===== src/rtl/spi_pkg.sv =====
// Shared encodings for the SPI command master and the RAM-side slave wrapper.
package spi_pkg;

    localparam int unsigned FRAME_W = 10;
    localparam int unsigned DATA_W  = 8;

    typedef enum logic [1:0] {
        OP_WR_ADDR = 2'b00,
        OP_WR_DATA = 2'b01,
        OP_RD_ADDR = 2'b10,
        OP_RD_DATA = 2'b11
    } op_t;

    typedef enum logic [2:0] {
        StIdle,
        StSel,
        StShift,
        StTurn,
        StRecv,
        StGap
    } master_state_t;

    // Read-data frames carry no payload; the slave expects zeros there.
    function automatic logic [FRAME_W-1:0] pack_word(input op_t op,
                                                     input logic [DATA_W-1:0] data);
        logic [DATA_W-1:0] payload;
        payload = (op == OP_RD_DATA) ? '0 : data;
        return {op, payload};
    endfunction

endpackage


===== src/rtl/spi_shift_reg.sv =====
// Parallel-load shifter, MSB first: serial out from the top bit, serial in at the bottom.
module spi_shift_reg #(
    parameter int unsigned WIDTH = 8
) (
    input  logic             i_clk,
    input  logic             i_rst,
    input  logic             i_load,
    input  logic [WIDTH-1:0] i_load_data,
    input  logic             i_shift,
    input  logic             i_serial,
    output logic             o_serial,
    output logic [WIDTH-1:0] o_data
);

    logic [WIDTH-1:0] r_data;

    always_ff @(posedge i_clk or posedge i_rst) begin
        if (i_rst) begin
            r_data <= '0;
        end else if (i_load) begin
            r_data <= i_load_data;
        end else if (i_shift) begin
            r_data <= {r_data[WIDTH-2:0], i_serial};
        end
    end

    assign o_serial = r_data[WIDTH-1];
    assign o_data   = r_data;

endmodule


===== src/rtl/spi_cmd_master.sv =====
// Command-driven SPI master: serialises one {op, data} frame per host handshake and
// captures the slave's reply byte on read-data frames.
module spi_cmd_master
    import spi_pkg::*;
#(
    parameter int unsigned TURN_CYC = 1,
    parameter int unsigned GAP_CYC  = 1
) (
    input  logic              i_clk,
    input  logic              i_rst,
    input  logic              i_cmd_valid,
    output logic              o_cmd_ready,
    input  logic [1:0]        i_cmd_op,
    input  logic [DATA_W-1:0] i_cmd_data,
    output logic              o_rsp_valid,
    output logic [DATA_W-1:0] o_rsp_data,
    output logic              o_busy,
    output logic              o_ss_n,
    output logic              o_mosi,
    input  logic              i_miso
);

    localparam logic [3:0] LAST_BIT  = 4'(FRAME_W - 1);
    localparam logic [3:0] TURN_LAST = 4'(TURN_CYC - 1);
    localparam logic [3:0] RECV_LAST = 4'(DATA_W - 1);
    localparam logic [3:0] GAP_LAST  = 4'(GAP_CYC - 1);

    master_state_t     r_state;
    op_t               r_op;
    logic [3:0]        r_cnt;
    logic              r_cmd_ready;
    logic              r_ss_n;
    logic              r_mosi;
    logic              r_rsp_valid;
    logic [DATA_W-1:0] r_rsp_data;

    logic               w_accept;
    logic               w_tx_shift;
    logic               w_tx_msb;
    logic               w_rx_shift;
    logic               w_rx_msb;
    logic [FRAME_W-1:0] w_word;
    logic [FRAME_W-1:0] w_tx_data;
    logic [DATA_W-1:0]  w_rx_data;
    logic               w_unused;

    assign w_accept   = (r_state == StIdle) && r_cmd_ready && i_cmd_valid;
    assign w_word     = pack_word(op_t'(i_cmd_op), i_cmd_data);
    // The SEL cycle repeats word[9], so the shifter advances one bit ahead of MOSI.
    assign w_tx_shift = (r_state == StSel) || ((r_state == StShift) && (r_cnt != LAST_BIT));
    assign w_rx_shift = (r_state == StRecv);
    assign w_unused   = ^{w_tx_data, w_rx_msb};

    spi_shift_reg #(
        .WIDTH(FRAME_W)
    ) u_tx_shift (
        .i_clk      (i_clk),
        .i_rst      (i_rst),
        .i_load     (w_accept),
        .i_load_data(w_word),
        .i_shift    (w_tx_shift),
        .i_serial   (1'b0),
        .o_serial   (w_tx_msb),
        .o_data     (w_tx_data)
    );

    spi_shift_reg #(
        .WIDTH(DATA_W)
    ) u_rx_shift (
        .i_clk      (i_clk),
        .i_rst      (i_rst),
        .i_load     (1'b0),
        .i_load_data('0),
        .i_shift    (w_rx_shift),
        .i_serial   (i_miso),
        .o_serial   (w_rx_msb),
        .o_data     (w_rx_data)
    );

    always_ff @(posedge i_clk or posedge i_rst) begin
        if (i_rst) begin
            r_state     <= StIdle;
            r_op        <= OP_WR_ADDR;
            r_cnt       <= '0;
            r_cmd_ready <= 1'b0;
            r_ss_n      <= 1'b1;
            r_mosi      <= 1'b0;
            r_rsp_valid <= 1'b0;
            r_rsp_data  <= '0;
        end else begin
            r_rsp_valid <= 1'b0;
            unique case (r_state)
                StIdle: begin
                    r_cnt <= '0;
                    if (w_accept) begin
                        r_state     <= StSel;
                        r_op        <= op_t'(i_cmd_op);
                        r_cmd_ready <= 1'b0;
                        r_ss_n      <= 1'b0;
                        r_mosi      <= i_cmd_op[1];
                    end else begin
                        r_cmd_ready <= 1'b1;
                    end
                end
                StSel: begin
                    r_state <= StShift;
                    r_cnt   <= '0;
                    r_mosi  <= w_tx_msb;
                end
                StShift: begin
                    if (r_cnt == LAST_BIT) begin
                        r_cnt  <= '0;
                        r_mosi <= 1'b0;
                        if (r_op == OP_RD_DATA) begin
                            r_state <= StTurn;
                        end else begin
                            r_state <= StGap;
                            r_ss_n  <= 1'b1;
                        end
                    end else begin
                        r_cnt  <= r_cnt + 4'd1;
                        r_mosi <= w_tx_msb;
                    end
                end
                StTurn: begin
                    if (r_cnt == TURN_LAST) begin
                        r_cnt   <= '0;
                        r_state <= StRecv;
                    end else begin
                        r_cnt <= r_cnt + 4'd1;
                    end
                end
                StRecv: begin
                    if (r_cnt == RECV_LAST) begin
                        // Last sample goes straight into the response, bypassing the shifter.
                        r_cnt       <= '0;
                        r_state     <= StGap;
                        r_ss_n      <= 1'b1;
                        r_rsp_valid <= 1'b1;
                        r_rsp_data  <= {w_rx_data[DATA_W-2:0], i_miso};
                    end else begin
                        r_cnt <= r_cnt + 4'd1;
                    end
                end
                StGap: begin
                    if (r_cnt == GAP_LAST) begin
                        r_cnt       <= '0;
                        r_state     <= StIdle;
                        r_cmd_ready <= 1'b1;
                    end else begin
                        r_cnt <= r_cnt + 4'd1;
                    end
                end
                default: begin
                    r_state <= StIdle;
                end
            endcase
        end
    end

    assign o_cmd_ready = r_cmd_ready;
    assign o_ss_n      = r_ss_n;
    assign o_mosi      = r_mosi;
    assign o_rsp_valid = r_rsp_valid;
    assign o_rsp_data  = r_rsp_data;
    assign o_busy      = (r_state != StIdle) && !i_rst;

endmodule


===== config.mk =====
export PLATFORM = ihp-sg13g2
export DESIGN_NAME = spi_cmd_master
export DESIGN_NICKNAME = d
export VERILOG_FILES = /design/src/rtl/spi_pkg.sv /design/src/rtl/spi_shift_reg.sv /design/src/rtl/spi_cmd_master.sv
export SDC_FILE = /design/constraint.sdc
export NUM_CORES = 1
export LEC_CHECK = 0
export ABC_AREA = 1
export BUFFER_PORTS_ARGS = -buffer_cell sg13g2_buf_2
export CAP_MARGIN = 20
export CORE_AREA = 24 24 100 103
export CTS_CLUSTER_DIAMETER = 200
export DETAILED_ROUTE_END_ITERATION = 16
export DIE_AREA = 0 0 124 127
export GPL_TIMING_DRIVEN = 0
export PLACE_DENSITY = 0.94
export SYNTH_ARGS = -nofsm -noshare
export SYNTH_HDL_FRONTEND = slang
export SYNTH_SLANG_ARGS = --single-unit

===== constraint.sdc =====
create_clock -name i_clk -period 1.5 [get_ports i_clk]
set_input_delay 0.15 -clock i_clk [delete_from_list [all_inputs] [get_ports i_clk]]
set_output_delay 0.15 -clock i_clk [all_outputs]
set_load 0.02 [all_outputs]

==> impl_metrics.toml, run 1 <==
[placed_design]
postPlaceCellArea_um2 = 3760
hpwlAfterDp_mm = 4.72
portBuffers = 26
gp_congestion = 0.484
dp_cells = 270

[route]
dr.first_iter.drc_count = 144
vias = 1666
vias_per_cell = 5.83
metal4WireLength_um = 456
metal3_length_mm = 2.23
metal2Wirelength_mm = 3.37
firstDrtPassIters = 4
drc_errors = 0
wl_per_cell_um = 21.2
top_layer_used = "Metal4"
wirelength_mm = 6.06
ant_nets = 0

[clock_tree]
cts_made_buffers = 9
cts_tree = "built"
clk_path_buf_depth = 2
cts-htree-levels = 3
clock_latency_ns = 0.22
postCtsHoldBufs = 0
clockRootBuffer = "buf_4"
clk_pin_slew_ns = 0.04
clock-sinks = 38

[yosys]
yosys.area.top_type_share_pct = 54.3
synth_area_um2 = 3430
synth_top_area_cell = "dfrbpq_1"
netlist_top_cells_area = "dfrbpq_1, nand2_1, o21ai_1, nor2_1, inv_1"
seq_area_frac_synth_pct = 54.3
postSynthNetCount = 245
netlist_instances = 231
ys_warn_count = 1
ys_ff_latch = 38
synth_cell_types = 22
ys.flop_type = "dfrbpq_1"
yosysMostFrequentCell = "nand2_1"
ys_top_cells_by_count = "nand2_1, dfrbpq_1, inv_1"
avgSynthCellArea_um2 = 14.8

[sta]
fin_crit_ns = 1.40
worst_slew_pin_slew_ns = 0.228
finClkSkew_ns = 0.00511
final_max_slew_viol_count = 0
slew-limit-headroom_pct = 90.9
hold_violations = 0
hold_ws_ns = 0.102
fmax_ghz = 0.715
drv_fanout = 0
setup_viol = 0
min_period_over_period_pct = 93.2

[final_layout]
area_growth_pct = 15.6
nets = 300
multi_input_area_um2 = 1330
fillers = 258
register_area_um2 = 1860
instances_no_fill = 286
fin_area_um2 = 3960
n_antenna_cell = 0
post-route-util_pct = 69.1
drive_gt1_share_pct = 18.9

[critical_path]
required_ns = 1.59
cpMaxStageDelayCell = "dfrbpq_1"
path_cells = "buf_8 -> buf_1 -> inv_1 -> nand3_1 -> buf_2 -> nor2_2 -> buf_2 -> buf_1 -> nor2_1 -> a21oi_1"
worst_path_largest_cell_delay_ns = 0.19
crit_arrival_ns = 1.48
crit_type = "reg2reg"
start_kind = "flip-flop"
end_kind = "flip-flop"
cp_max_fo = 8

[die]
floorplan.initialDensity_pct = 59.8
ios = 27
dieArea_um2 = 15700
tap_cells = 0
die_h_um = 127
die_w_um = 124
row_count = 20
core_um2 = 5730

[power]
ir_drop_uv = 8140
power_density_nw_per_um2 = 843
total_power_uw = 3340
leakage_uw = 0.137

[flow_run]
timing.max_cap.violations = 0

[global_route]
antenna_found_initial = 0
grt_max_degree = 9
grt_usage_pct = 5.47
grt_pass1_vias = 1600
grt_pass1_wl_mm = 9.74
grt_overflow = 0

[status]
status = "finished, final reports clean"

[hold_path]
hold_class = "in2reg"
[path summary, 6_finish.rpt]
check / start / endpoint / slack [ns] / cells after the start
worst max-delay path: r_state[0] / o_rsp_data[5] / 0.10 / 10
worst min register to register: u_rx_shift.o_data[2] / u_rx_shift.o_data[2] / 0.29 / 2
min in group asynchronous: i_rst / r_state[2] / 0.31 / 3
worst max register to register: r_state[0] / o_rsp_data[5] / 0.10 / 10
max in group asynchronous: i_rst / r_op[0] / 0.63 / 5
worst min-delay path: i_cmd_data[0] / u_tx_shift.o_data[0] / 0.10 / 3
[final cells by class]
| type | count | share of cell area, % |
|---|---|---|
| Clock inverter | 2 | 0.275 |
| Sequential cell | 38 | 47.0 |
| Buffer | 6 | 2.43 |
| Clock buffer | 9 | 3.30 |
| Timing Repair Buffer | 44 | 9.57 |
| Multi-Input combinational cell | 160 | 33.5 |
| Inverter | 27 | 3.94 |
[critical path, delay by kind of cell, from the launching register on]
family	cells	cell delay [ns]
buffers and inverters	6	0.73
and+or+nand+nor	3	0.26
DFF	1	0.19
AOI/OAI and AO/OA	1	0.08
[logic make-up after synthesis]
logic type      share of synthesized area (%)
simple gates                             27.4
flops                                    54.3
compound gates                           9.95
buf+inv                                  7.36
xor+xnor                                0.424
mux                                     0.529
[state kept, by name (all words and copies together), names as in the netlist]
register / count
u_tx_shift.o_data: 10
o_rsp_data: 8
u_rx_shift.o_data: 7
r_cnt: 4
r_state: 3
r_op: 2
o_cmd_ready: 1
o_mosi: 1
o_rsp_valid: 1
o_ss_n: 1
[placed cells by master (no fill, tap or decap)]
cell | netlist | layout
nor2_1 | 23 | 23
buf_2 | 2 | 31
inv_2 | 2 | 2
buf_8 | 3 | 3
o21ai_1 | 21 | 21
nand2_2 | 0 | 2
a21o_1 | 1 | 1
nor3_1 | 6 | 5
a21oi_1 | 14 | 14
inv_4 | 1 | 1
nand2b_1 | 1 | 1
buf_1 | 1 | 15
mux2_1 | 1 | 1
buf_4 | 0 | 10
dfrbpq_1 | 38 | 38
nor3_2 | 1 | 2
nor2b_1 | 3 | 3
nor2_2 | 3 | 3
nand2_1 | 73 | 71
nand3b_1 | 1 | 1
a22oi_1 | 1 | 1
nand3_1 | 10 | 10
xnor2_1 | 1 | 1
inv_1 | 24 | 26
[layer usage]
metal   up-vias  GRT usage, %
Metal1      875             -
Metal2      720          15.9
Metal3       71          7.07
Metal4        0        0.0901
Metal5        -             0
[timing repair]
action	4_1_cts	5_1_grt
setup buffers	1	4
setup endpoints to repair	10	16
resized for setup	3	5
pin swaps	1	5
[per-stage QoR]
step	worst slack, ns	setup TNS [ns]
after floorplan	0.474	0
after global placement	0.184	0
after detailed placement	-0.151	-1.07
after CTS	0.0209	0
after global routing	-0.00534	-0.00534
final	0.102	0
[where the power goes]
group / internal [uW] / switching (uW) / total [uW]
sequential: 1770 / 100 / 1870
combinational: 395 / 630 / 1020
clock: 224 / 216 / 440
total: 2390 / 946 / 3340
No activity file was read; power rests on OpenSTA's default activity.
==> run 2, diff against run 1 <==
--- a/config.mk
+++ b/config.mk
@@ -13,6 +13,7 @@
 export DETAILED_ROUTE_END_ITERATION = 16
 export DIE_AREA = 0 0 124 127
 export GPL_TIMING_DRIVEN = 0
+export MAX_ROUTING_LAYER = Metal4
 export PLACE_DENSITY = 0.94
 export SYNTH_ARGS = -nofsm -noshare
 export SYNTH_HDL_FRONTEND = slang
==> impl_metrics.toml, run 2 (same netlist as run 1, synthesis figures left out) <==
[power]
swShare_pct = 28.5
p_seq_share_pct = 55.8
leakage_uw = 0.137
comb_power_share_pct = 31.0
power_frac_clock_pct = 13.2
p_switching_uw = 958
internal_power_uw = 2400
ir_drop_uv = 8060
power_density_nw_per_um2 = 846
total_power_uw = 3360

[clock_tree]
cts_tree = "built"
clock-sinks = 38
cts_made_buffers = 9
cts-htree-levels = 3
clk_path_buf_depth = 2
clock_latency_ns = 0.22
clk_pin_slew_ns = 0.04
clockRootBuffer = "buf_4"

[die]
core_um2 = 5730
die_h_um = 127
row_count = 20
dieArea_um2 = 15700
ios = 27
floorplan.initialDensity_pct = 59.8
tap_cells = 0
die_w_um = 124

[global_route]
grt_max_degree = 9
grt_use_metal2_pct = 15.9
busiest_layer = "Metal2"
grt_pass1_vias = 1614
grt_overflow = 0
use_metal4_pct = 0.0901
grtUsagemetal3_pct = 7.07
grt_pass1_wl_mm = 9.78
grt_usage_pct = 7.64
antenna_found_initial = 0

[route]
drc_errors = 0
vias_per_cell = 5.82
dr.first_iter.drc_count = 161
ant_nets = 0
wl_per_cell_um = 21.2
firstDrtPassIters = 4
wirelength_mm = 6.09
vias = 1671

[sta]
worst_slew_pin_slew_ns = 0.232
drv_fanout = 0
fin_crit_ns = 1.39
min_period_over_period_pct = 93.0
fmax_ghz = 0.717
finClkSkew_ns = 0.00643
hold_ws_ns = 0.102
setup_viol = 0
final_max_slew_viol_count = 0
slew-limit-headroom_pct = 90.7
hold_violations = 0

[final_layout]
mostFrequentLayoutCell = "nand2_1"
drive_gt1_share_pct = 18.8
largest_reg_flops = 10
instances_no_fill = 287
area_growth_pct = 15.7
n_antenna_cell = 0
post-route-util_pct = 69.2
fin_area_um2 = 3970
nets = 301
layout_common_cells = "nand2_1, dfrbpq_1, buf_2, inv_1, nor2_1"

[placed_design]
hpwlAfterDp_mm = 4.72
dp_cells = 270
gp_congestion = 0.596
postPlaceCellArea_um2 = 3760
portBuffers = 26

[critical_path]
r2r-start = "r_state[0]"
crit_arrival_ns = 1.48
start_kind = "flip-flop"
startpoint = "r_state[0]"
cp_max_fo = 8
path_cells = "buf_8 -> buf_1 -> inv_1 -> nand3_1 -> buf_2 -> nor2_2 -> buf_2 -> buf_1 -> nor2_1 -> a21oi_1"
crit_type = "reg2reg"
worst_path_largest_cell_delay_ns = 0.19
cpMaxStageDelayCell = "dfrbpq_1"
end_kind = "flip-flop"
required_ns = 1.59

[hold_path]
worstHoldStart = "i_cmd_data[0]"
hold_class = "in2reg"

[status]
status = "finished, final reports clean"

[flow_run]
timing.max_cap.violations = 0
-- run 2: cell types whose count changed in the layout (fill, tap and decap cells not counted), sizes merged --
cell | previous run | this run
buf | 59 | 60
-- run 2: layout make-up --
cell class              instances  area [um2]
repair buffers                 45         383
multi-input cells             160        1320
clock inverters                 2        10.9
inverters                      27         160
plain buffers                   6        96.2
clock buffers                   9         131
flip-flops and latches         38        1860
fillers                       259        1770
-- run 2: final timing paths --
check	end	slack [ns]	cells past startpoint
setup / recovery	o_rsp_data[5]	0.11	10
hold / removal	u_tx_shift.o_data[0]	0.10	3
setup reg to reg	o_rsp_data[5]	0.11	10
hold reg to reg	u_rx_shift.o_data[6]	0.29	2
max in group asynchronous	r_op[0]	0.64	5
min in group asynchronous	r_state[2]	0.30	3
-- run 2: power groups by stage --
stage          Combinational [uW]  Sequential [uW]  Clock [uW]
3_5_place_dp                  970             1890           0
3_3_place_gp                  903             1880           0
4_1_cts                       997             1870         448
6_report                     1040             1870         443
5_1_grt                      1160             1890         486
2_1_floorplan                 698             1880           0
-- run 2: timing repair --
action,CTS,global route
pin swaps,1,4
resized for setup,3,5
cloned,0,0
endpoints found under the setup margin,10,16
hold buffers,0,0
hold endpoints to repair,0,0
setup buffers,1,5
-- run 2: through the flow --
stage | setup TNS (ns) | setup WS, ns
finish | 0 | 0.105
global route | -0.0157 | -0.00830
CTS | 0 | 0.0209
detailed placement | -1.07 | -0.151
global placement | 0 | 0.184
floorplan | 0 | 0.474
-- run 2: worst max-delay path: cells and delay by family, from the launching register on --
| family | cells | cell delay (ns) |
|---|---|---|
| AO/OA/AOI/OAI | 1 | 0.08 |
| buffers and inverters | 6 | 0.73 |
| flip-flops | 1 | 0.19 |
| AND/OR/NAND/NOR | 3 | 0.26 |
-- run 2: metal layers --
metal | up-vias | wire length [um] | part of all wire (%)
Metal3 | 67 | 2250 | 37
Metal1 | 879 | - | -
Metal5 | - | 0 | 0
Metal2 | 725 | 3470 | 57
Metal4 | 0 | 367 | 6.0
==> run 3, diff against run 2 <==
--- a/config.mk
+++ b/config.mk
@@ -15,6 +15,7 @@
 export GPL_TIMING_DRIVEN = 0
 export MAX_ROUTING_LAYER = Metal4
 export PLACE_DENSITY = 0.94
+export REMOVE_ABC_BUFFERS = 1
 export SYNTH_ARGS = -nofsm -noshare
 export SYNTH_HDL_FRONTEND = slang
 export SYNTH_SLANG_ARGS = --single-unit
==> impl_metrics.toml, run 3 (same netlist as run 1, synthesis figures left out) <==
[critical_path]
r2r.worst_path.cells = 10
path_delay_family = "buffers and inverters"
path_buf_inv = 6
required_ns = 1.60
end_kind = "flip-flop"
critical_path.reg2reg.endpoint = "o_rsp_data[2]"
startpoint = "r_state[0]"
cpMaxStageDelayCell = "dfrbpq_1"
crit_end = "o_rsp_data[2]"
worst_path_largest_cell_delay_ns = 0.19
r2r_setup_slack_ns = 0.17
cp_max_fo = 8
cpMostUsedCell = "buf_2"
path_depth = 10
crit_type = "reg2reg"
crit_arrival_ns = 1.43
path_cells = "buf_2 -> inv_1 -> nand3_1 -> buf_4 -> buf_2 -> nor2_2 -> buf_2 -> buf_4 -> nor2_1 -> a21oi_1"
start_kind = "flip-flop"
r2r-start = "r_state[0]"

[final_layout]
layout_common_cells = "nand2_1, dfrbpq_1, buf_2, inv_1, nor2_1"
mostFrequentLayoutCell = "nand2_1"
fillers = 271
instances_no_fill = 280
largest_reg_flops = 10
drive_gt1_share_pct = 18.6
area_growth_pct = 13.0
nets = 294
fin_area_um2 = 3870
n_antenna_cell = 0

[die]
die_w_um = 124
floorplan.initialDensity_pct = 59.8
dieArea_um2 = 15700
ios = 27
core_um2 = 5730
row_count = 20
tap_cells = 0
die_h_um = 127

[power]
ir_drop_uv = 7660
power_density_nw_per_um2 = 845
comb_power_share_pct = 29.0
swShare_pct = 28.7
internal_power_uw = 2330
p_seq_share_pct = 57.4
p_switching_uw = 939
leakage_uw = 0.139
power_frac_clock_pct = 13.7

[placed_design]
gp_congestion = 0.592
hpwlAfterDp_mm = 4.68
portBuffers = 26
preCtsSetupSlack_ns = -0.115
dp_cells = 268
postPlaceCellArea_um2 = 3690

[clock_tree]
postCtsHoldBufs = 0
cts_tree = "built"
cts_made_buffers = 9
clockRootBuffer = "buf_4"
clock-sinks = 38
clk_path_buf_depth = 2
cts-htree-levels = 3
clk_pin_slew_ns = 0.04
clock_latency_ns = 0.22

[sta]
slew-limit-headroom_pct = 90.9
hold_violations = 0
setup_viol = 0
worst_slew_pin_slew_ns = 0.229
final_max_slew_viol_count = 0
rsz0062_at_grt = "false"
finClkSkew_ns = 0.00473
min_period_over_period_pct = 88.5
fmax_ghz = 0.753
drv_fanout = 0
fin_crit_ns = 1.33
final.setup.worst_slack_ns = 0.172

[global_route]
grt_pass1_wl_mm = 9.64
grt_max_degree = 9
grt_pass1_vias = 1568
grt_usage_pct = 7.71
grt_overflow = 0
antenna_found_initial = 0

[route]
wl_per_cell_um = 21.5
drc_errors = 0
wirelength_mm = 6.01
dr.first_iter.drc_count = 119
firstDrtPassIters = 4
vias_per_cell = 5.91
vias = 1654
ant_nets = 0

[flow_run]
timing.max_cap.violations = 0

[status]
status = "finished, final reports clean"

[hold_path]
hold_class = "in2reg"
## run 3: what timing repair did
item / 4_1_cts / 5_1_grt
setup endpoints to repair: 12 / 18
gates resized for setup: 3 / 9
pin swaps: 2 / 0
gates cloned: 0 / 0
setup buffers: 2 / 0
## run 3: worst min-delay path by stage
stage / slack (ns) / cells past startpoint / end / from
after detailed placement: 0.28 / 2 / o_ss_n / o_ss_n
after CTS: 0.09 / 3 / u_tx_shift.o_data[0] / i_cmd_data[0]
final: 0.1 / 3 / u_tx_shift.o_data[0] / i_cmd_data[0]
after global placement: 0.28 / 2 / u_rx_shift.o_data[2] / u_rx_shift.o_data[2]
after global routing: 0.08 / 3 / u_tx_shift.o_data[0] / i_cmd_data[0]
after floorplan: 0.25 / 2 / u_tx_shift.o_data[0] / i_cmd_data[0]
## run 3: area by class of cell
type / count / area, um2 / share of cell area, %
repair buffers: 44 / 394 / 10.2
clock inverters: 2 / 10.9 / 0.281
flip-flops and latches: 38 / 1860 / 48.1
inverters: 27 / 156 / 4.03
clock buffers: 9 / 131 / 3.37
multi-input cells: 160 / 1320 / 34.1
## run 3: tightest hold or removal path, delay by kind of cell
family | cells | cell delay, ns
buffers and inverters | 1 | 0.06
AND/OR/NAND/NOR | 1 | 0.04
AO/OA/AOI/OAI | 1 | 0.04
## run 3: through the flow
step	setup TNS [ns]	total power [uW]	hold WS [ns]	utilization, %
2_1_floorplan	0	2510	0.253	-
3_3_place_gp	-0.207	2710	0.278	62.2
3_5_place_dp	-0.875	2800	0.281	64.4
4_1_cts	0	3250	0.0861	67.2
5_1_grt	0	3480	0.0843	67.6
6_report	0	3270	0.0954	67.6
## run 3: power groups by stage
stage / registers (uW) / clock network, uW / logic [uW]
2_1_floorplan: 1900 / 0 / 608
3_3_place_gp: 1910 / 0 / 801
3_5_place_dp: 1890 / 0 / 914
4_1_cts: 1870 / 454 / 925
5_1_grt: 1900 / 505 / 1080
6_report: 1880 / 447 / 949
## run 3: routing by layer
metal | track usage, % | routed length [um] | vias up
Metal5 | - | 0 | -
Metal4 | 0.360 | 267 | 0
Metal3 | 7.39 | 2460 | 52
Metal2 | 15.5 | 3290 | 740
Metal1 | - | - | 862
